## src/rtl/valid_ready_skid_fifo.sv

```systemverilog
// valid_ready_skid_fifo: DEPTH-entry elastic buffer on a valid/ready link.
// Define SKID_FIFO_BYPASS_EN for zero-latency pass-through when empty.
module valid_ready_skid_fifo #(
   parameter int DATA_W = 8,
   parameter int DEPTH  = 4,
   localparam int CNT_W = $clog2(DEPTH) + 1
) (
   input  logic              clk,
   input  logic              rst,
   input  logic [DATA_W-1:0] i_s_data,
   input  logic              i_s_valid,
   output logic              o_s_ready,
   output logic [DATA_W-1:0] o_m_data,
   output logic              o_m_valid,
   input  logic              i_m_ready,
   input  logic              i_flush,
   output logic [CNT_W-1:0]  o_count
);

   localparam int PTR_W = $clog2(DEPTH);
   localparam logic [CNT_W-1:0] FULL_CNT = CNT_W'(DEPTH);

   logic [DATA_W-1:0] mem [DEPTH];
   logic [PTR_W-1:0]  wr_ptr;
   logic [PTR_W-1:0]  rd_ptr;
   logic [CNT_W-1:0]  count;

   logic full;
   logic empty;
   logic push;
   logic pop;
   logic byp_sel;
   logic pass;

   assign full  = (count == FULL_CNT);
   assign empty = (count == '0);

   // Handshake decode: push/pop qualifiers and optional empty bypass.
   always_comb begin
      byp_sel   = 1'b0;
      pass      = 1'b0;
      push      = 1'b0;
      pop       = 1'b0;
      o_s_ready = 1'b0;
      o_m_valid = 1'b0;
      o_m_data  = '0;
      o_count   = '0;

`ifdef SKID_FIFO_BYPASS_EN
      byp_sel = !rst && empty && !i_flush;
      pass    = byp_sel && i_s_valid && i_m_ready;
`endif

      o_s_ready = !rst && !full;
      push      = i_s_valid && o_s_ready && !i_flush && !pass;
      pop       = !rst && !empty && i_m_ready && !i_flush;

      if (!rst) begin
         o_count = count;
         if (byp_sel) begin
            o_m_valid = i_s_valid;
            o_m_data  = i_s_data;
         end else begin
            o_m_valid = !empty;
            o_m_data  = mem[rd_ptr];
         end
      end
   end

   // Storage array: written on accepted push, cleared on reset.
   always_ff @(posedge clk) begin
      if (rst) begin
         for (int i = 0; i < DEPTH; i++) begin
            mem[i] <= '0;
         end
      end else if (push) begin
         mem[wr_ptr] <= i_s_data;
      end
   end

   // Pointers and occupancy; reset and flush both empty the buffer.
   always_ff @(posedge clk) begin
      if (rst || i_flush) begin
         wr_ptr <= '0;
         rd_ptr <= '0;
         count  <= '0;
      end else begin
         if (push) begin
            wr_ptr <= wr_ptr + PTR_W'(1);
         end
         if (pop) begin
            rd_ptr <= rd_ptr + PTR_W'(1);
         end
         unique case ({push, pop})
            2'b10:   count <= count + CNT_W'(1);
            2'b01:   count <= count - CNT_W'(1);
            default: count <= count;
         endcase
      end
   end

endmodule

```

## config.mk

```make
export PLATFORM = ihp-sg13g2
export DESIGN_NAME = valid_ready_skid_fifo
export DESIGN_NICKNAME = d
export VERILOG_FILES = /design/src/rtl/valid_ready_skid_fifo.sv
export SDC_FILE = /design/constraint.sdc
export NUM_CORES = 1
export LEC_CHECK = 0
export BUFFER_PORTS_ARGS = -buffer_cell sg13g2_buf_2
export CORE_MARGIN = 30
export CORE_UTILIZATION = 58
export CTS_CLUSTER_DIAMETER = 100
export CTS_CLUSTER_SIZE = 6
export DETAILED_ROUTE_END_ITERATION = 6
export PLACE_DENSITY = 0.81
export SYNTH_ARGS = -nofsm -noshare
export SYNTH_HDL_FRONTEND = slang
export SYNTH_SLANG_ARGS = --single-unit
```

## constraint.sdc

```tcl
create_clock -name clk -period 1.6 [get_ports clk]
set_clock_uncertainty 0.2 [all_clocks]
set_input_delay 0.24 -clock clk [delete_from_list [all_inputs] [get_ports clk]]
set_output_delay 0.24 -clock clk [all_outputs]
set_load 0.01 [all_outputs]
```

## ihp-sg13g2_excerpts/config.mk

```make
# From ihp-sg13g2/config.mk (excerpt)
# A value set with ?= is a default, which the design's own settings replace.
export DONT_USE_CELLS += \
sg13g2_lgcp_1 \
sg13g2_sighold \
sg13g2_slgcp_1 \
sg13g2_dfrbp_2
export IO_PLACER_V ?= Metal2
export IO_PLACER_H ?= Metal3
export MIN_ROUTING_LAYER    ?= Metal2
export MAX_ROUTING_LAYER    ?= Metal5
```

## ihp-sg13g2_excerpts/tech.lef

```lef
# From ihp-sg13g2/lef/sg13g2_tech.lef (excerpt)
LAYER Metal2
  TYPE ROUTING ;
  DIRECTION VERTICAL ;
  PITCH 0.48 ;
  WIDTH 0.20 ;
END Metal2
LAYER Metal3
  TYPE ROUTING ;
  DIRECTION HORIZONTAL ;
  PITCH 0.42 ;
  WIDTH 0.20 ;
END Metal3
LAYER Metal4
  TYPE ROUTING ;
  DIRECTION VERTICAL ;
  PITCH 0.48 ;
  WIDTH 0.20 ;
END Metal4
LAYER Metal5
  TYPE ROUTING ;
  DIRECTION HORIZONTAL ;
  PITCH 0.42 ;
  WIDTH 0.20 ;
END Metal5
# From ihp-sg13g2/lef/sg13g2_stdcell.lef (excerpt)
SITE CoreSite
  CLASS CORE ;
  SIZE 0.48 BY 3.78 ;
END CoreSite
```

## ihp-sg13g2_excerpts/setRC.tcl

```tcl
# From ihp-sg13g2/setRC.tcl (excerpt)
# kohm/um and pF/um, for estimates until the routed wires are extracted.
set_layer_rc -layer Metal2 -resistance 2.53519E-03 -capacitance 1.69121E-04
set_layer_rc -layer Metal3 -resistance 1.54329E-03 -capacitance 1.82832E-04
set_layer_rc -layer Metal4 -resistance 6.31424E-04 -capacitance 1.66454E-04
set_layer_rc -layer Metal5 -resistance 6.84051E-04 -capacitance 8.57431E-05
set_wire_rc -signal -resistance 2.07259E-03 -capacitance 1.73072E-04
set_wire_rc -clock -resistance 2.48603E-03 -capacitance 1.44812E-04
```

## ihp-sg13g2_excerpts/cells.lib

```liberty
/* Parts of the Liberty data used for synthesis and timing (excerpt, values as in the source).
   Cells: for some kinds of gate, the type with the most instances after synthesis (run 1). Some
   cells of the worst setup path after synthesis (run 1) are included. Some of that path's arcs have
   their delay table, in full. Where several tables fit an arc's edges, the slowest sets its delay;
   tables that set no delay on this path are left out. The other tables are samples, cut to their
   first index points. Everything else is left out. */
/* ihp-sg13g2/lib/sg13g2_stdcell_typ_1p20V_25C.lib */
library (sg13g2_stdcell_typ_1p20V_25C) {
  delay_model : table_lookup;
  capacitive_load_unit (1,pf);
  leakage_power_unit : "1pW";
  time_unit : "1ns";
  voltage_unit : "1V";
  nom_temperature : 25;
  nom_voltage : 1.2;
  operating_conditions (sg13g2_stdcell_typ_1p20V_25C) {
    process : 1;
    temperature : 25;
    voltage : 1.2;
  }
  lu_table_template (TIMING_DELAY_7x7ds1) {
    variable_1 : input_net_transition;
    variable_2 : total_output_net_capacitance;
  }
  power_lut_template (passive_POWER_7x1ds1) {
    variable_1 : input_transition_time;
  }
  cell (sg13g2_a21oi_1) {
    area : 9.072;
    cell_leakage_power : 114.477;
    pin (Y) {
      direction : "output";
      function : "!((A1*A2)+B1)";
    }
    pin (A1) {
      direction : "input";
      capacitance : 0.00301392;
      rise_capacitance : 0.00298592;
      fall_capacitance : 0.00304192;
    }
    pin (A2) {
      direction : "input";
      capacitance : 0.00304949;
      rise_capacitance : 0.00309582;
      fall_capacitance : 0.00300316;
    }
    pin (B1) {
      direction : "input";
      capacitance : 0.00287829;
      rise_capacitance : 0.0029488;
      fall_capacitance : 0.00280779;
    }
  }
  cell (sg13g2_dfrbpq_1) {
    area : 48.9888;
    cell_leakage_power : 510.516;
    pin (Q) {
      direction : "output";
      function : "IQ";
      timing () {
        related_pin : "CLK";
        timing_sense : non_unate;
        timing_type : rising_edge;
        cell_rise (TIMING_DELAY_7x7ds1) {
          index_1 ("0.0186, 0.0966, 0.174, 0.3294, 0.6408, 1.263, 2.5074");
          index_2 ("0.001, 0.0234, 0.039, 0.0648, 0.108, 0.18, 0.3");
          values ( \
            "0.156312, 0.221556, 0.264872, 0.336742, 0.456284, 0.655461, 0.98727", \
            "0.193883, 0.259702, 0.303134, 0.374646, 0.494267, 0.693571, 1.02603", \
            "0.219552, 0.28525, 0.328671, 0.400172, 0.519756, 0.718981, 1.05283", \
            "0.258003, 0.323679, 0.367198, 0.438686, 0.558207, 0.75734, 1.0894", \
            "0.313349, 0.378983, 0.422406, 0.494019, 0.613563, 0.812697, 1.14462", \
            "0.389671, 0.455303, 0.498808, 0.570266, 0.689911, 0.889149, 1.22102", \
            "0.492522, 0.55849, 0.601935, 0.673454, 0.793027, 0.992345, 1.32417" \
          );
        }
      }
    }
    pin (CLK) {
      direction : "input";
      capacitance : 0.00276968;
      rise_capacitance : 0.00296935;
      fall_capacitance : 0.00253673;
      internal_power () {
        rise_power (passive_POWER_7x1ds1) {
          index_1 ("0.0186, 0.0966");
          values ( \
            "0.0110468, 0.0106605" \
          );
        }
      }
    }
    pin (D) {
      direction : "input";
      capacitance : 0.00141962;
      rise_capacitance : 0.00140953;
      fall_capacitance : 0.00142972;
    }
    pin (RESET_B) {
      direction : "input";
      capacitance : 0.00508666;
      rise_capacitance : 0.00509659;
      fall_capacitance : 0.00507838;
    }
    ff (IQ,IQN) {
      clear : "RESET_B'";
      clocked_on : "CLK";
      next_state : "D";
    }
  }
  cell (sg13g2_mux2_1) {
    area : 18.144;
    cell_leakage_power : 246.339;
    pin (X) {
      direction : "output";
      function : "(!S*A0)+(S*A1)";
      timing () {
        related_pin : "S";
        timing_sense : negative_unate;
        timing_type : combinational;
        when : "(A0 * !A1)";
        cell_fall (TIMING_DELAY_7x7ds1) {
          index_1 ("0.0186, 0.0966, 0.174, 0.3294, 0.6408, 1.263, 2.5074");
          index_2 ("0.001, 0.0234, 0.039, 0.0648, 0.108, 0.18, 0.3");
          values ( \
            "0.138607, 0.204684, 0.240811, 0.299048, 0.395457, 0.555442, 0.821987", \
            "0.171992, 0.237997, 0.274246, 0.332492, 0.428918, 0.58914, 0.855724", \
            "0.193266, 0.259153, 0.295551, 0.353757, 0.450214, 0.610351, 0.876965", \
            "0.223782, 0.289763, 0.326061, 0.384371, 0.480781, 0.640974, 0.90745", \
            "0.268417, 0.334422, 0.370815, 0.429111, 0.525507, 0.685743, 0.952196", \
            "0.330238, 0.396961, 0.433315, 0.491585, 0.588106, 0.748273, 1.01484", \
            "0.412935, 0.481315, 0.517845, 0.576458, 0.672935, 0.833431, 1.0999" \
          );
        }
      }
    }
    pin (A0) {
      direction : "input";
      capacitance : 0.00278055;
      rise_capacitance : 0.00282301;
      fall_capacitance : 0.00273808;
    }
    pin (A1) {
      direction : "input";
      capacitance : 0.00288461;
      rise_capacitance : 0.0029269;
      fall_capacitance : 0.00284232;
    }
    pin (S) {
      direction : "input";
      capacitance : 0.00505031;
      rise_capacitance : 0.00509659;
      fall_capacitance : 0.00500403;
    }
  }
  cell (sg13g2_nor2_2) {
    area : 10.8864;
    pin (Y) {
      direction : "output";
      function : "!(A+B)";
      timing () {
        related_pin : "A";
        timing_sense : negative_unate;
        timing_type : combinational;
        cell_fall (TIMING_DELAY_7x7ds1) {
          index_1 ("0.0186, 0.0966, 0.174, 0.3294, 0.6408, 1.263, 2.5074");
          index_2 ("0.001, 0.0234, 0.039, 0.0648, 0.108, 0.18, 0.3");
          values ( \
            "0.0236448, 0.0508169, 0.0683908, 0.097183, 0.145152, 0.224997, 0.357875", \
            "0.0488899, 0.091966, 0.11369, 0.145627, 0.195128, 0.275196, 0.407952", \
            "0.0630889, 0.119788, 0.147083, 0.184969, 0.24015, 0.323685, 0.457255", \
            "0.0821447, 0.160538, 0.196736, 0.246165, 0.313683, 0.409898, 0.552432", \
            "0.107761, 0.21851, 0.269656, 0.336558, 0.427792, 0.549322, 0.718819", \
            "0.140389, 0.295625, 0.369342, 0.466302, 0.592059, 0.759088, 0.979223", \
            "0.180284, 0.392225, 0.497334, 0.637543, 0.821696, 1.05597, 1.36156" \
          );
        }
      }
    }
    pin (A) {
      direction : "input";
      capacitance : 0.00580332;
      rise_capacitance : 0.0057576;
      fall_capacitance : 0.00584904;
    }
    pin (B) {
      direction : "input";
      capacitance : 0.00560432;
      rise_capacitance : 0.00575112;
      fall_capacitance : 0.00545751;
    }
  }
  cell (sg13g2_nor2b_1) {
    area : 9.072;
    cell_leakage_power : 130.258;
    pin (Y) {
      direction : "output";
      function : "!(A+!B_N)";
    }
    pin (A) {
      direction : "input";
      capacitance : 0.00292348;
      rise_capacitance : 0.00299738;
      fall_capacitance : 0.00284958;
    }
    pin (B_N) {
      direction : "input";
      capacitance : 0.00226593;
      rise_capacitance : 0.00229613;
      fall_capacitance : 0.00223574;
    }
  }
  cell (sg13g2_o21ai_1) {
    area : 9.072;
    cell_leakage_power : 126.64;
    pin (Y) {
      direction : "output";
      function : "!((A1+A2)*B1)";
    }
    pin (A1) {
      direction : "input";
      capacitance : 0.00337155;
      rise_capacitance : 0.00346418;
      fall_capacitance : 0.00327892;
    }
    pin (A2) {
      direction : "input";
      capacitance : 0.0033406;
      rise_capacitance : 0.00352754;
      fall_capacitance : 0.00315366;
    }
    pin (B1) {
      direction : "input";
      capacitance : 0.00320963;
      rise_capacitance : 0.00329962;
      fall_capacitance : 0.00311964;
    }
  }
}
```

# ---- Word level (Yosys, flattened, before mapping)
# Memory sizes are Yosys's and may differ from the RTL's. A register that Yosys moved wholly into a read port is not among the register bits.
# Cells that the tools add are included.
dict set report totals {
  register_bits 7
  ramBits 32
  inputBits 13
  elab_cells 39
  n_memories 1
}
# memory depth word_bits read_ports rd_ports_with_merged_regs write_ports line
set memory_table {}
lappend memory_table {mem 4 8 1 1 4 23} ;# logic [DATA_W-1:0] mem [DEPTH];
dict set report classes {
  addsub 4
  n_eq_ne 3
  mux 14
  n_reduce_logical 14
}
# cell n
set op_table {}
lappend op_table {{two-way mux 8 bit} 2}
lappend op_table {{OR reduction 8 bit} 1}
lappend op_table {{two-way mux 1 bit} 7}
lappend op_table {{logical AND 1 bit} 6}
lappend op_table {{two-way mux 2 bit} 3}
lappend op_table {{one-hot mux 3 bit (2 select lines)} 1}
lappend op_table {{adder 2 x 1 -> 2 bit (second input constant)} 2}
lappend op_table {{zero test 1 bit} 4}
lappend op_table {{adder 3 x 1 -> 3 bit (second input constant)} 1}
lappend op_table {{equality test 3 bit (second input constant)} 1}
lappend op_table {{zero test 3 bit} 1}
lappend op_table {{two-way mux 3 bit} 1}
lappend op_table {{subtractor 3 x 1 -> 3 bit (second input constant)} 1}
lappend op_table {{equality test 2 x 1 -> 1 bit (second input constant)} 1}
lappend op_table {{equality test 2 bit (second input constant)} 1}
lappend op_table {{nonzero test 2 bit} 1}
lappend op_table {{logical OR 1 bit} 1}

# ---- Depth between registers and ports, before layout
# Gate-level depths: netlist (run 1).
dict set report depth {
  word_depth 10
  depth_mapped 6
}

# ---- Least setup slack after synthesis (run 1)
# OpenSTA, ideal clock, no wires.
dict set report synth_timing {
  kind {register -> register}
  from {reg count[1]}
  to {mem mem[0][0]}
  setup_time_ps 122
  arrival_ps 976
  path_slack_ps 302
  path_stages_with_launch 5
  path_cell_list {dfrbpq_1 nor2_2 and2_1 nor4_2 mux2_1}
}
# item line
set synth_rtl {}
lappend synth_rtl {{from (decl)} 26} ;# logic [CNT_W-1:0] count;
lappend synth_rtl {{from (signal assigned)} 95} ;# 2'b10: count <= count + CNT_W'(1);
lappend synth_rtl {{from (signal assigned)} 96} ;# 2'b01: count <= count - CNT_W'(1);
lappend synth_rtl {{from (signal assigned)} 97} ;# default: count <= count;
lappend synth_rtl {{to (decl)} 23}

# ---- Worst setup path in the final report (run 1)
dict set report layout_timing {
  from {reg count[1]}
  to {out o_s_ready}
}
dict set report layout_via {
  elab_chain_len 3
}
# item line
set layout_rtl {}
lappend layout_rtl {{equality test 3 bit} 35} ;# assign full = (count == FULL_CNT);
lappend layout_rtl {{zero test 1 bit} 54} ;# o_s_ready = !rst && !full;
lappend layout_rtl {{logical AND 1 bit} 54}
lappend layout_rtl {{to (decl)} 12} ;# output logic o_s_ready,
# No other way between the ends.

# ---- Use of the excerpt's cells after synthesis (run 1)
# cell n total_area_um2
set synth_cells_by_type {}
lappend synth_cells_by_type {dfrbpq_1 41 2008.5}
lappend synth_cells_by_type {nor2b_1 28 254.0}
lappend synth_cells_by_type {a21oi_1 21 190.5}
lappend synth_cells_by_type {o21ai_1 18 163.3}
lappend synth_cells_by_type {mux2_1 17 308.4}
lappend synth_cells_by_type {nor2_2 1 10.9}
lappend synth_cells_by_type {{other types (24)} 82 1066.9}
lappend synth_cells_by_type {{all cells} 208 4002.6}

# ---- Worst setup path after synthesis (run 1), arc by arc
# OpenSTA, ideal clock, no wires.
dict set report synth_path_start {
  kind {register -> register}
  launch_clock_arrival_ns 0.0000
}
# cell arc edge_in_out in_slew_ns fanout load_pF cell_delay_ns out_arrival_ns
set synth_arcs {}
lappend synth_arcs {dfrbpq_1 CLK->Q rise->rise 0.0000 8 0.0250 0.2170 0.2170}
lappend synth_arcs {nor2_2 A->Y rise->fall 0.1096 3 0.0110 0.0716 0.2885}
lappend synth_arcs {and2_1 B->X fall->fall 0.0457 3 0.0108 0.0988 0.3873}
lappend synth_arcs {nor4_2 B->Y fall->rise 0.0442 8 0.0408 0.3538 0.7410}
lappend synth_arcs {mux2_1 S->X rise->fall 0.3967 1 0.0014 0.2347 0.9757}
dict set report synth_path_end {
  arrival_ns 0.9757
  required_time_ns 1.2779
  path_slack_ns 0.3022
}

==> flow_results.org, run 1 <==
** Cells and area
- The finished layout holds 297 standard cells, fillers aside.
- The library cell used most frequently in the layout, excluding fill and tap cells, is sg13g2_tiehi.
- Area grow syn2layout :: 18.27%
- Diodes inserted :: 0
- In the final layout, the share of cells above drive strength 1 is 0.1515.
- At the end of the flow, the number of nets in the layout was 305.
- In the layout the commonest cells are sg13g2_tiehi (41), sg13g2_dfrbpq_1 (40), sg13g2_nor2b_1 (28), sg13g2_buf_2 (28).

** Setup path
- Kind of end point of the critical path :: output port
- Data arrival time of the worst path :: 1070 ps
- Register-to-register path setup slack :: 290 ps
- Endpoint required time on the critical path :: 1160 ps
- Element type at the critical path start :: register
- Reg2Reg Capture Point :: mem[2][7]$_SDFFCE_PN0P_
- In this run the worst path has a maximum fanout of 8.
- The worst register-to-register path begins at count[0]$_SDFFE_PP0P_.
- R2R depth :: 4
- CP endpoint :: o_s_ready
- The critical path is of the register to output port type.
- Worst setup path startpoint :: count[1]$_SDFFE_PP0P_

** Clocking
- H-tree levels :: 3
- The tree built by TritonCTS fans out to 41 sinks.
- CTS tree :: done
- Clock transition at path regs :: 50 ps
- The cell sitting at the root of the clock tree is a sg13g2_buf_4.
- The clock reaches the later pin of the worst-skew pair after 230 ps.
- Buffer depth of the longest clock path :: 2
- Clock buffer count from CTS :: 9
- Post-CTS repair timing setup buffer count :: 0

** Logic synthesis
- In this run, synthesis produced a sequential element count of 41.
- In the synthesized netlist, the number of instances is 208.
- Netlist Area Pre-Place :: 0.004003 mm2
- Post-synthesis sequential area ratio :: 0.5018
- The biggest area contributor in the post-synthesis netlist is sg13g2_dfrbpq_1.
- Yosys attributes the largest share of cell area to sg13g2_dfrbpq_1 (50%), sg13g2_mux2_1 (7.7%), sg13g2_mux4_1 (7.6%), sg13g2_nor2b_1 (6.3%), sg13g2_a21oi_1 (4.8%).
- The average instance in the mapped netlist occupies 19.24 um2.
- The synthesized netlist contains 30 unique library cells.
- Fraction of synthesized cell area taken by the top area cell type :: 0.5018
- Warnings from Yosys :: 1

** STA
- The max-fanout violation count is 0.
- Final-report hold violation count :: 0
- Final hold slack :: 18.32 ps
- Post-Route Setup TNS :: 0 ps
- Setup violations remaining at the end of the flow were counted as 0.
- In the finished design, the share of the clock period the worst path needs comes to 0.9452.
- Setup repair after global routing left no endpoint under its margin.
- Max Freq :: 661.2 MHz
- Worst slew pin tran :: 284.4 ps
- In this run the tightest slew margin relative to its limit is 0.8866.
- Fin crit period :: 1512 ps
- Max Slew Vio Count :: 0

** Floorplanning
- The floorplan has 21 rows.
- Pin placement for this block handled 26 I/O pins.
- DIE AREA :: 0.02047 mm2
- The floorplan step set the die width to 143.1 um.
- Initial Utilization :: 0.6107
- In this run the vertical extent of the chip is 143.1 um.
- Placeable core area :: 0.006554 mm2
- The flow inserted 0 tap cells.

** GRT
- The number of antenna violations at the first check in global routing is 0.
- Pin count of the biggest net entering global routing :: 9
- After global routing the overflow that remains totals 0.
- Total track usage :: 0.05032
- Wire length of the first global-routing pass :: 11380 um
- Number of global-route vias before repair :: 1758

** Drt
- Total number of vias :: 1721
- In the routed layout, each cell is associated on average with a via count of 5.795.
- In the routed design, unresolved DRC markers number 0.
- The first detailed-routing pass took 4 iterations.
- After detailed routing, the average wire length per cell comes to 24.64 um.
- Antenna Nets Post-Route :: 0
- First DRT Iteration DRCs :: 80
- Total wire length :: 7318 um

** Hold path
- The tightest min-delay check is of the primary input to register type.

** Placed design
- Post-Place Cells :: 281
- Routability-driven placement finished with a final weighted congestion of 0.4745.
- Input and output buffers added on the ports amount to 25.
- Detailed-placement wirelength estimate :: 5501 um

** Power and ir drop
- Total power density per cell area :: 423.5 mW/mm2
- Summing internal, switching and leakage power gives 2.005 mW.
- Maximum resistive drop on vdd :: 2.554 mV
- Reported leakage power :: 134.6 nW

** Status
- The run finished with clean final reports.

** Run
- Max-cap violations in this run came to 0.
[worst max-delay path, cell delays in order (launching register included)]
cell and delay, ps:
sg13g2_dfrbpq_2 230, sg13g2_nor2_2 100, sg13g2_and2_2 160, sg13g2_buf_2 110
sg13g2_buf_2 120, sg13g2_nor2_1 40, sg13g2_buf_2 90
[routing by layer]
metal | GRT usage | wire length (um)
Metal2 | 0.1374 | 4182
Metal3 | 0.07148 | 2995
Metal4 | 0 | 141
Metal5 | 0 | 0
[layout make-up]
cell class,instances,area (um2)
sequential,41,2010
clock buffer,9,130.6
multi-input combinational,146,1804
inverter,4,47.17
fill,315,1820
tie,41,297.6
clock inverter,7,38.10
timing repair buffer,49,406.4
[cells by family after synthesis]
family / Yosys count / synth area share
buffers and inverters: 20 / 0.04624
AND/OR/NAND/NOR: 76 / 0.1868
XOR/XNOR: 4 / 0.01451
other: 1 / 0.001813
AO/OA/AOI/OAI: 41 / 0.09565
flip-flops: 41 / 0.5018
multiplexers: 25 / 0.1532
[stage by stage]
stage	setup slack, ps	util	cell area, um2
floorplan	302.2	-	4293
global placement	240.3	0.6955	4558
detailed placement	210.1	0.6955	4558
CTS	11.51	0.7218	4730
global route	6.898	0.7223	4734
finish	87.67	0.7223	4734
[synth_stat cells]
library cell / count
sg13g2_nor4_1: 1
sg13g2_nor3_1: 1
sg13g2_buf_2: 3
sg13g2_a21oi_2: 1
sg13g2_nand4_1: 16
sg13g2_nand2_2: 1
sg13g2_nand2_1: 3
sg13g2_and4_1: 1
sg13g2_and2_1: 10
sg13g2_o21ai_1: 18
sg13g2_mux4_1: 8
sg13g2_nor2_1: 3
sg13g2_or3_1: 3
sg13g2_a221oi_1: 1
sg13g2_nand2b_1: 3
sg13g2_a21oi_1: 21
sg13g2_tiehi: 1
sg13g2_nor2b_1: 28
sg13g2_inv_8: 2
sg13g2_xor2_1: 2
sg13g2_mux2_1: 17
sg13g2_nor2_2: 1
sg13g2_buf_8: 1
sg13g2_nor4_2: 1
sg13g2_or4_1: 1
sg13g2_inv_1: 2
sg13g2_nand3_1: 3
sg13g2_dfrbpq_1: 41
sg13g2_buf_1: 12
sg13g2_xnor2_1: 2
[timing repair]
item                       4_1_cts  5_1_grt
gates resized for setup          2        2
hold buffers                     0        0
setup endpoints to repair        1        1
[power breakdown]
part / switching [mW] / internal [mW] / total (mW)
Combinational: 0.0681 / 0.0572 / 0.125
Sequential: 0.00700 / 1.40 / 1.41
Clock: 0.249 / 0.220 / 0.469
[flip-flops by register name, indices dropped and copies added, names as in the netlist, named ones only]
signal  count
count       3
mem        32
rd_ptr      2
wr_ptr      2
[worst min path at each step]
stage | from | endpoint | slack [ps] | depth (start not counted)
final | i_s_data[0] | mem[2][0]$_SDFFCE_PN0P_ | 20 | 2
after global routing | i_s_data[0] | mem[2][0]$_SDFFCE_PN0P_ | 0.8 | 2
after CTS | i_s_data[2] | mem[1][2]$_SDFFCE_PN0P_ | 10 | 3
after detailed placement | mem[3][2]$_DFFE_PP_ | mem[3][2]$_DFFE_PP_ | 110 | 2
after global placement | mem[1][4]$_SDFFCE_PN0P_ | mem[1][4]$_SDFFCE_PN0P_ | 100 | 2
after floorplan | mem[1][0]$_SDFFCE_PN0P_ | mem[1][0]$_SDFFCE_PN0P_ | 90 | 2
No activity file was read; power rests on OpenSTA's default activity.
==> run 2, diff against run 1 <==
--- a/config.mk
+++ b/config.mk
@@ -6,12 +6,14 @@
 export NUM_CORES = 1
 export LEC_CHECK = 0
 export BUFFER_PORTS_ARGS = -buffer_cell sg13g2_buf_2
+export CELL_PAD_IN_SITES_DETAIL_PLACEMENT = 0
+export CELL_PAD_IN_SITES_GLOBAL_PLACEMENT = 1
 export CORE_MARGIN = 30
-export CORE_UTILIZATION = 58
+export CORE_UTILIZATION = 48
 export CTS_CLUSTER_DIAMETER = 100
 export CTS_CLUSTER_SIZE = 6
 export DETAILED_ROUTE_END_ITERATION = 6
-export PLACE_DENSITY = 0.81
+export PLACE_DENSITY_LB_ADDON = 0.1
 export SYNTH_ARGS = -nofsm -noshare
 export SYNTH_HDL_FRONTEND = slang
 export SYNTH_SLANG_ARGS = --single-unit
==> run 2 against run 1 <==
  * Sequential share of layout area down 0.055 points
  * Largest power group unchanged
  * Critical endpoint is now o_m_data[1]
  * Sequential power about the same
  * Maximum frequency down 0.41%
==> flow_results.org, run 2 (synthesis results as in run 1) <==
** GRT
- The maximum number of pins on one net before global-route repair is 9 (unchanged).
- The global routing Metal3 resource utilization was 0.06635 (-0.005131).
- The Metal4 usage came to 0 (unchanged).
- Number of global-route vias before repair :: 1779 (+1.2%)
- The global-route wire length before repair came to 11580 um (+1.7%).
- Metal2 Use GR :: 0.1214 (-0.01601)
- Total track usage :: 0.04534 (-0.004988)
- The number of antenna violations at the first check in global routing came to 0 (unchanged).
- Layer carrying the most global-route usage :: Metal2
- Grt total ovfl :: 0 (unchanged)

** Clocking
- CTS tree :: done
- Clock tree synthesis selected as its root buffer the cell sg13g2_buf_4.
- The clock network latency to the later pin of the worst-skew pair was 230 ps (about the same).
- The buffer depth of the longest clock path is 2 (unchanged).
- Clock transition at path regs :: 50 ps (about the same)
- The number of buffers inserted during clock tree synthesis was 9 (unchanged).
- Total of hold buffers inserted after clock tree synthesis :: 0 (unchanged)
- The number of clock sinks was 41 (unchanged).
- The count of H-tree levels built during CTS is 3 (unchanged).

** Floorplanning
- DIE AREA :: 0.02290 mm2 (+12%)
- Initial Utilization :: 0.4863 (-0.1244)
- The die height is 151.3 um (+5.8%).
- Std-Cell Rows :: 24 (+14%)
- Die Width :: 151.3 um (+5.8%)
- Placeable core area :: 0.008230 mm2 (+26%)
- Number of top-level design ports :: 26 (unchanged)
- Tap cell count :: 0 (unchanged)

** Setup path
- The signal on the critical path passes through buf_2 > mux4_1 > and2_1 > buf_2.
- Critical Path Fanout Max :: 8 (unchanged)
- Element type at the critical path start :: register
- Endpoint required time on the critical path :: 1160 ps (about the same)
- The worst reg2reg path depth was 4 (unchanged).
- Data arrival time of the worst path :: 1080 ps (about the same)
- The setup slack of the most critical reg-to-reg path was 170 ps (-120 ps).
- In this run the worst setup path terminates at o_m_data[1].
- Startpoint-to-endpoint class of the critical path :: register to output port
- STA classifies the critical path endpoint as an output port.
- The worst register-to-register path begins at count[1]$_SDFFE_PP0P_.
- The most numerous cell type found on the critical path is sg13g2_buf_2.
- The slowest stage of the critical path is the sg13g2_mux4_1 cell.
- The stage delay of the slowest cell on the critical path is 280 ps (+50 ps).
- The endpoint identified for the worst register-to-register timing path is mem[2][3]$_SDFFCE_PN0P_.

** Cells and area
- Flip-flop count of the largest register after layout :: 32 (unchanged)
- mem holds more flip-flops than any other register.
- The number of fillers in the final layout came to 477 (+51%).
- In the layout the commonest cells are sg13g2_dfrbpq_1 (41), sg13g2_tiehi (41), sg13g2_nor2b_1 (28).
- The largest registers in the layout are mem: 32 flops, count: 3 flops.
- The total area of sequential cells was 0.002009 mm2 (about the same).
- The net total in the final layout came to 306 (+0.33%).
- Layout cell share with drive strength beyond 1 :: 0.1409 (-0.01058)
- Multi-input gate area :: 0.001802 mm2 (-0.10%)
- Area grow syn2layout :: 18.31% (about the same)
- Diodes inserted :: 0 (unchanged)
- The final non-filler cell total is 298 (+0.34%).

** STA
- Setup repair after global routing left no endpoint under its margin.
- Max Slew Vio Count :: 0 (unchanged)
- Worst slew pin tran :: 299.4 ps (+14.96 ps)
- Endpoints failing setup :: 0 (unchanged)
- Final hold slack :: 12.70 ps (-5.617 ps)
- Final-report hold violation count :: 0 (unchanged)
- The max-fanout violation count is 0 (unchanged).
- The final critical-path required period was 1519 ps (+6.209 ps).
- Max Freq :: 658.5 MHz (-0.41%)
- Relative max-transition margin :: 0.8806 (-0.005964)
- The ratio of final minimum period to clock period came to 0.9491 (+0.003880).
- The summed negative setup slack over all endpoints was 0 ps (unchanged).

** Drt
- The average routed wire per standard cell came to 25.27 um (+2.6%).
- The overall via count from detail_route was 1712 (-0.52%).
- Count of TritonRoute iterations in the first routing pass :: 4 (unchanged)
- The number of DRC markers after the initial detailed-route iteration was 85 (+6.3%).
- The DRC violations left is 0 (unchanged).
- The number of antenna-violating nets in the routed design is 0 (unchanged).
- The mean number of vias per cell was 5.745 (-0.86%).
- The total wire length after detailed routing is 7531 um (+2.9%).

** Power and ir drop
- Total power density per cell area :: 422.9 mW/mm2 (-0.15%)
- The maximum vdd drop is 3.283 mV (+29%).
- Reported leakage power :: 232.2 nW (+72%)

** Placed design
- The total instance count after detailed placement is 282 (+0.36%).
- The final weighted congestion in routability-driven placement came to 0.4743 (about the same).
- IO buf count :: 25 (unchanged)
- The post-DP HPWL is 5686 um (+3.4%).

** Run
- The count of max-cap constraint violations is 0 (unchanged).

** Hold path
- The startpoint identified for the worst hold timing path is i_s_data[1].
- Worst hold path type :: primary input to register

** Status
- The run finished with clean final reports.
## run 2: area by class of cell
cell class,count,share of cell area
sequential,41,0.4241
clock inverter,7,0.008046
tie,41,0.06284
clock buffer,9,0.02759
timing repair buffer,50,0.08697
inverter,4,0.009962
multi-input combinational,146,0.3805
## run 2: worst min path at each step
stage | end | slack (ps) | cells past startpoint
6_report | mem[3][1]$_DFFE_PP_ | 10 | 3
5_1_grt | mem[2][6]$_SDFFCE_PN0P_ | 2 | 2
4_1_cts | mem[3][1]$_DFFE_PP_ | 4 | 3
3_5_place_dp | mem[3][3]$_DFFE_PP_ | 100 | 2
3_3_place_gp | mem[3][3]$_DFFE_PP_ | 100 | 2
2_1_floorplan | mem[1][0]$_SDFFCE_PN0P_ | 90 | 2
## run 2: what timing repair did
item | in CTS | in global routing
endpoints found under the setup margin | 0 | 1
gates resized for setup | 0 | 1
setup buffers | 0 | 0
## run 2: routing by layer
metal | up-vias | wire (um)
Metal5 | - | 0
Metal4 | 0 | 120
Metal3 | 15 | 3161
Metal2 | 772 | 4249
Metal1 | 925 | -
## run 2: stage by stage
step | utilization | power (mW) | instance area, um2 | setup slack [ps]
floorplan | - | 1.506 | 4293 | 302.2
global placement | 0.5547 | 1.554 | 4565 | 236.2
detailed placement | 0.5547 | 1.554 | 4565 | 189.3
CTS | 0.5752 | 2.019 | 4734 | 56.08
global route | 0.5754 | 2.071 | 4736 | 14.52
finish | 0.5754 | 2.003 | 4736 | 81.46
## run 2: where the power goes
| group | switching, mW | total (mW) | internal [mW] |
|---|---|---|---|
| Combinational | 0.0691 | 0.126 | 0.0574 |
| Sequential | 0.00667 | 1.41 | 1.40 |
| Clock | 0.246 | 0.466 | 0.220 |
| Total | 0.322 | 2.00 | 1.68 |
## run 2: critical path: cells and delay by family (launching register included)
| kind | cells | cell delay (ps) |
|---|---|---|
| buf+inv | 2 | 310 |
| flops | 1 | 170 |
| mux | 1 | 280 |
| simple gates | 1 | 80 |
==> run 3, diff against run 2 <==
--- a/config.mk
+++ b/config.mk
@@ -11,9 +11,8 @@
 export CORE_MARGIN = 30
 export CORE_UTILIZATION = 48
 export CTS_CLUSTER_DIAMETER = 100
-export CTS_CLUSTER_SIZE = 6
 export DETAILED_ROUTE_END_ITERATION = 6
-export PLACE_DENSITY_LB_ADDON = 0.1
+export PLACE_DENSITY_LB_ADDON = 0.15
 export SYNTH_ARGS = -nofsm -noshare
 export SYNTH_HDL_FRONTEND = slang
 export SYNTH_SLANG_ARGS = --single-unit
==> run 3 against run 2 <==
  * Total power up 0.39%
  * First-iteration DRC count down 35%
  * Sequential share of layout area down 0.22 points
  * Largest cell class unchanged
  * Critical path type unchanged
  * Maximum frequency up 0.69%
  * Largest power group unchanged
==> flow_results.org, run 3 (synthesis results as in run 1) <==
** Cells and area
- Commonest non-fill, non-tap cells in the layout :: sg13g2_tiehi (41), sg13g2_dfrbpq_1 (40), sg13g2_nor2b_1 (28)
- The library cell used most frequently in the layout, excluding fill and tap cells, is sg13g2_tiehi.
- End-of-flow core utilization :: 0.5789 (+0.003527)
- Final #Nets :: 307 (+0.33%)
- The final non-filler cell total is 299 (+0.34%).
- The final antenna diode count came to 0 (unchanged).
- Cell area after layout :: 0.004765 mm2 (+0.61%)
- Layout cell share with drive strength beyond 1 :: 0.1505 (+0.009562)
- Area grow syn2layout :: 19.04%
- mem holds more flip-flops than any other register.
- The flip-flop count of the largest register after layout is 32 (unchanged).
- Registers with the most flip-flops :: mem: 32 flops, count: 3 flops

** Hold path
- In this run the worst hold path is classified as primary input to register.
- Hold depth :: 3 (unchanged)

** Drt
- The number of DRC markers after the initial detailed-route iteration is 55 (-35%).
- The overall via count from detail_route is 1729 (+0.99%).
- Antenna Nets Post-Route :: 0 (unchanged)
- Drt wl/cell :: 25.44 um (+0.66%)
- DRC violation count after routing :: 0 (unchanged)
- The total iterations of the first detailed-routing run came to 4 (unchanged).
- The total wire length after detailed routing was 7606 um (+1.0%).
- The mean number of vias per cell was 5.783 (+0.66%).

** Setup path
- The number of buffer and inverter stages on the critical path came to 3 (+1).
- Element type at the critical path start :: register
- Startpoint-to-endpoint class of the critical path :: register to output port
- Gate family responsible for the most delay along the worst path :: buffers and inverters
- Endpoint required time on the critical path :: 1160 ps (about the same)
- Biggest cell delay along the critical path :: 220 ps (-60 ps)
- The critical path goes through nor2_2 > and2_2 > buf_4 > buf_4 > nor2_1 > buf_2.
- Kind of end point of the critical path :: output port
- The worst reg2reg path depth came to 4 (unchanged).
- The endpoint arrival time on the critical path is 1070 ps (about the same).
- The critical-path maximum fanout came to 8 (unchanged).
- The largest individual stage delay along the critical path comes from the cell sg13g2_dfrbpq_2.
- Logic depth of the worst setup path including buffers :: 6 (+2)
- Top cell by count, worst path :: sg13g2_buf_4

** Clocking
- Clock latency reported for the late side of the worst-skew pair :: 240 ps (about the same)
- Clock Root Buffer :: sg13g2_buf_4
- The setup fix buffers added after clock tree synthesis was 0 (unchanged).
- Clock transition at path regs :: 50 ps (about the same)
- TritonCTS built the clock tree.
- The buffer depth of the longest clock path was 2 (unchanged).
- The count of H-tree levels built during CTS was 3 (unchanged).
- Total of hold buffers inserted after clock tree synthesis :: 0 (unchanged)
- The number of buffers inserted during clock tree synthesis was 9 (unchanged).
- The number of clock sinks was 41 (unchanged).

** STA
- Post-Route Setup TNS :: 0 ps (unchanged)
- The final critical-path required period came to 1508 ps (-10.44 ps).
- Post-route setup slack :: 91.90 ps (+10.44 ps)
- Final-report hold violation count :: 0 (unchanged)
- Relative max-transition margin :: 0.8740 (-0.006655)
- Setup repair after global routing left no endpoint under its margin.
- The final hold slack is 16.32 ps (+3.624 ps).
- The ratio of final minimum period to clock period was 0.9426 (-0.006525).
- The max-fanout violation count was 0 (unchanged).
- The actual transition at the worst max-transition pin was 316.0 ps (+16.69 ps).
- Endpoints failing setup :: 0 (unchanged)
- Max Slew Vio Count :: 0 (unchanged)
- Max Freq :: 663.1 MHz (+0.69%)

** Placed design
- The total instance count after detailed placement was 283 (+0.35%).
- The final weighted congestion in routability-driven placement was 0.4910 (+3.5%).
- IO buf count :: 25 (unchanged)
- The instance area after placement is 0.004574 mm2 (+0.20%).
- Detailed-placement wirelength estimate :: 5670 um (-0.28%)
- Dpl ws :: 213.8 ps (+24.54 ps)

** Power and ir drop
- The switching power as a share of total power is 0.1640 (+0.003215).
- The cell-internal power came to 1.680 mW (about the same).
- The leakage power came to 231.5 nW (-0.30%).
- The total chip power came to 2.010 mW (+0.39%).
- The clock network fraction of total power came to 0.236 (+0.003).
- The maximum vdd drop came to 2.464 mV (-25%).
- The share of total power in combinational logic is 0.063 (about the same).
- Switching power summed over all nets :: 329.8 uW (+2.4%)
- Sequential fraction of design power :: 0.701 (-0.003)
- The areal power density over the cells came to 422.0 mW/mm2 (-0.22%).

** Floorplanning
- Placeable core area :: 0.008230 mm2 (unchanged)
- Die height :: 151.3 um (unchanged)
- Tap cell count :: 0 (unchanged)
- Number of top-level design ports :: 26 (unchanged)
- The site row count was 24 (unchanged).
- The die area was 0.02290 mm2 (unchanged).
- Initial Utilization :: 0.4863 (unchanged)
- The horizontal die dimension came to 151.3 um (unchanged).

** GRT
- Pin count of the biggest net entering global routing :: 9 (unchanged)
- The number of global-route vias before repair is 1786 (+0.39%).
- Number of antenna violations at the first check in global routing :: 0 (unchanged)
- Total track usage :: 0.04521 (-0.0001270)
- The total overflow reported by the global router was 0 (unchanged).
- Wire length of the first global-routing pass :: 11620 um (+0.37%)

** Run
- Reported max-cap violation count :: 0 (unchanged)

** Status
- The run finished with clean final reports.
## run 3: cell count changes in the layout (fill, tap and decap cells not counted)
cell / change
sg13g2_dfrbpq_2: +1
sg13g2_buf_4: +3
sg13g2_dfrbpq_1: -1
sg13g2_buf_2: -2
sg13g2_and2_1: -1
sg13g2_and2_2: +1
## run 3: area by class of cell
class	instances	area [um2]
Multi-Input combinational cell	146	1804
Timing Repair Buffer	51	437.3
Inverter	4	47.17
Fill cell	468	3466
Clock inverter	7	38.10
Sequential cell	41	2010
Clock buffer	9	130.6
Tie cell	41	297.6
## run 3: repair_timing
action / in CTS / in global routing
endpoints found under the setup margin: 1 / 2
gates resized for setup: 2 / 4
gates cloned: 0 / 0
## run 3: final timing paths
kind,start,slack (ps),to
setup / recovery,count[1]$_SDFFE_PP0P_,90,o_s_ready
hold / removal,i_s_data[1],20,mem[1][1]$_SDFFCE_PN0P_
setup reg to reg,wr_ptr[1]$_SDFFE_PP0P_,280,mem[0][7]$_SDFFCE_PN0P_
hold reg to reg,mem[1][1]$_SDFFCE_PN0P_,120,mem[1][1]$_SDFFCE_PN0P_
## run 3: worst min-delay path: stages
cell	delay [ps]
sg13g2_buf_2	70
sg13g2_nand4_1	50
sg13g2_a21oi_1	50
## run 3: routing by layer
| layer | part of all wire | GRT usage | up-vias | routed length, um |
|---|---|---|---|---|
| Metal3 | 0.43 | 0.06769 | 29 | 3293 |
| Metal2 | 0.55 | 0.1191 | 777 | 4159 |
| Metal1 | - | - | 923 | - |
| Metal5 | 0 | 0 | - | 0 |
| Metal4 | 0.020 | 0 | 0 | 154 |
## run 3: power by group through the flow
stage / registers, mW / clock network [mW] / logic (mW)
final: 1.41 / 0.474 / 0.127
after global routing: 1.41 / 0.523 / 0.139
after CTS: 1.41 / 0.489 / 0.126
after detailed placement: 1.43 / 0 / 0.126
after global placement: 1.43 / 0 / 0.125
after floorplan: 1.43 / 0 / 0.0808
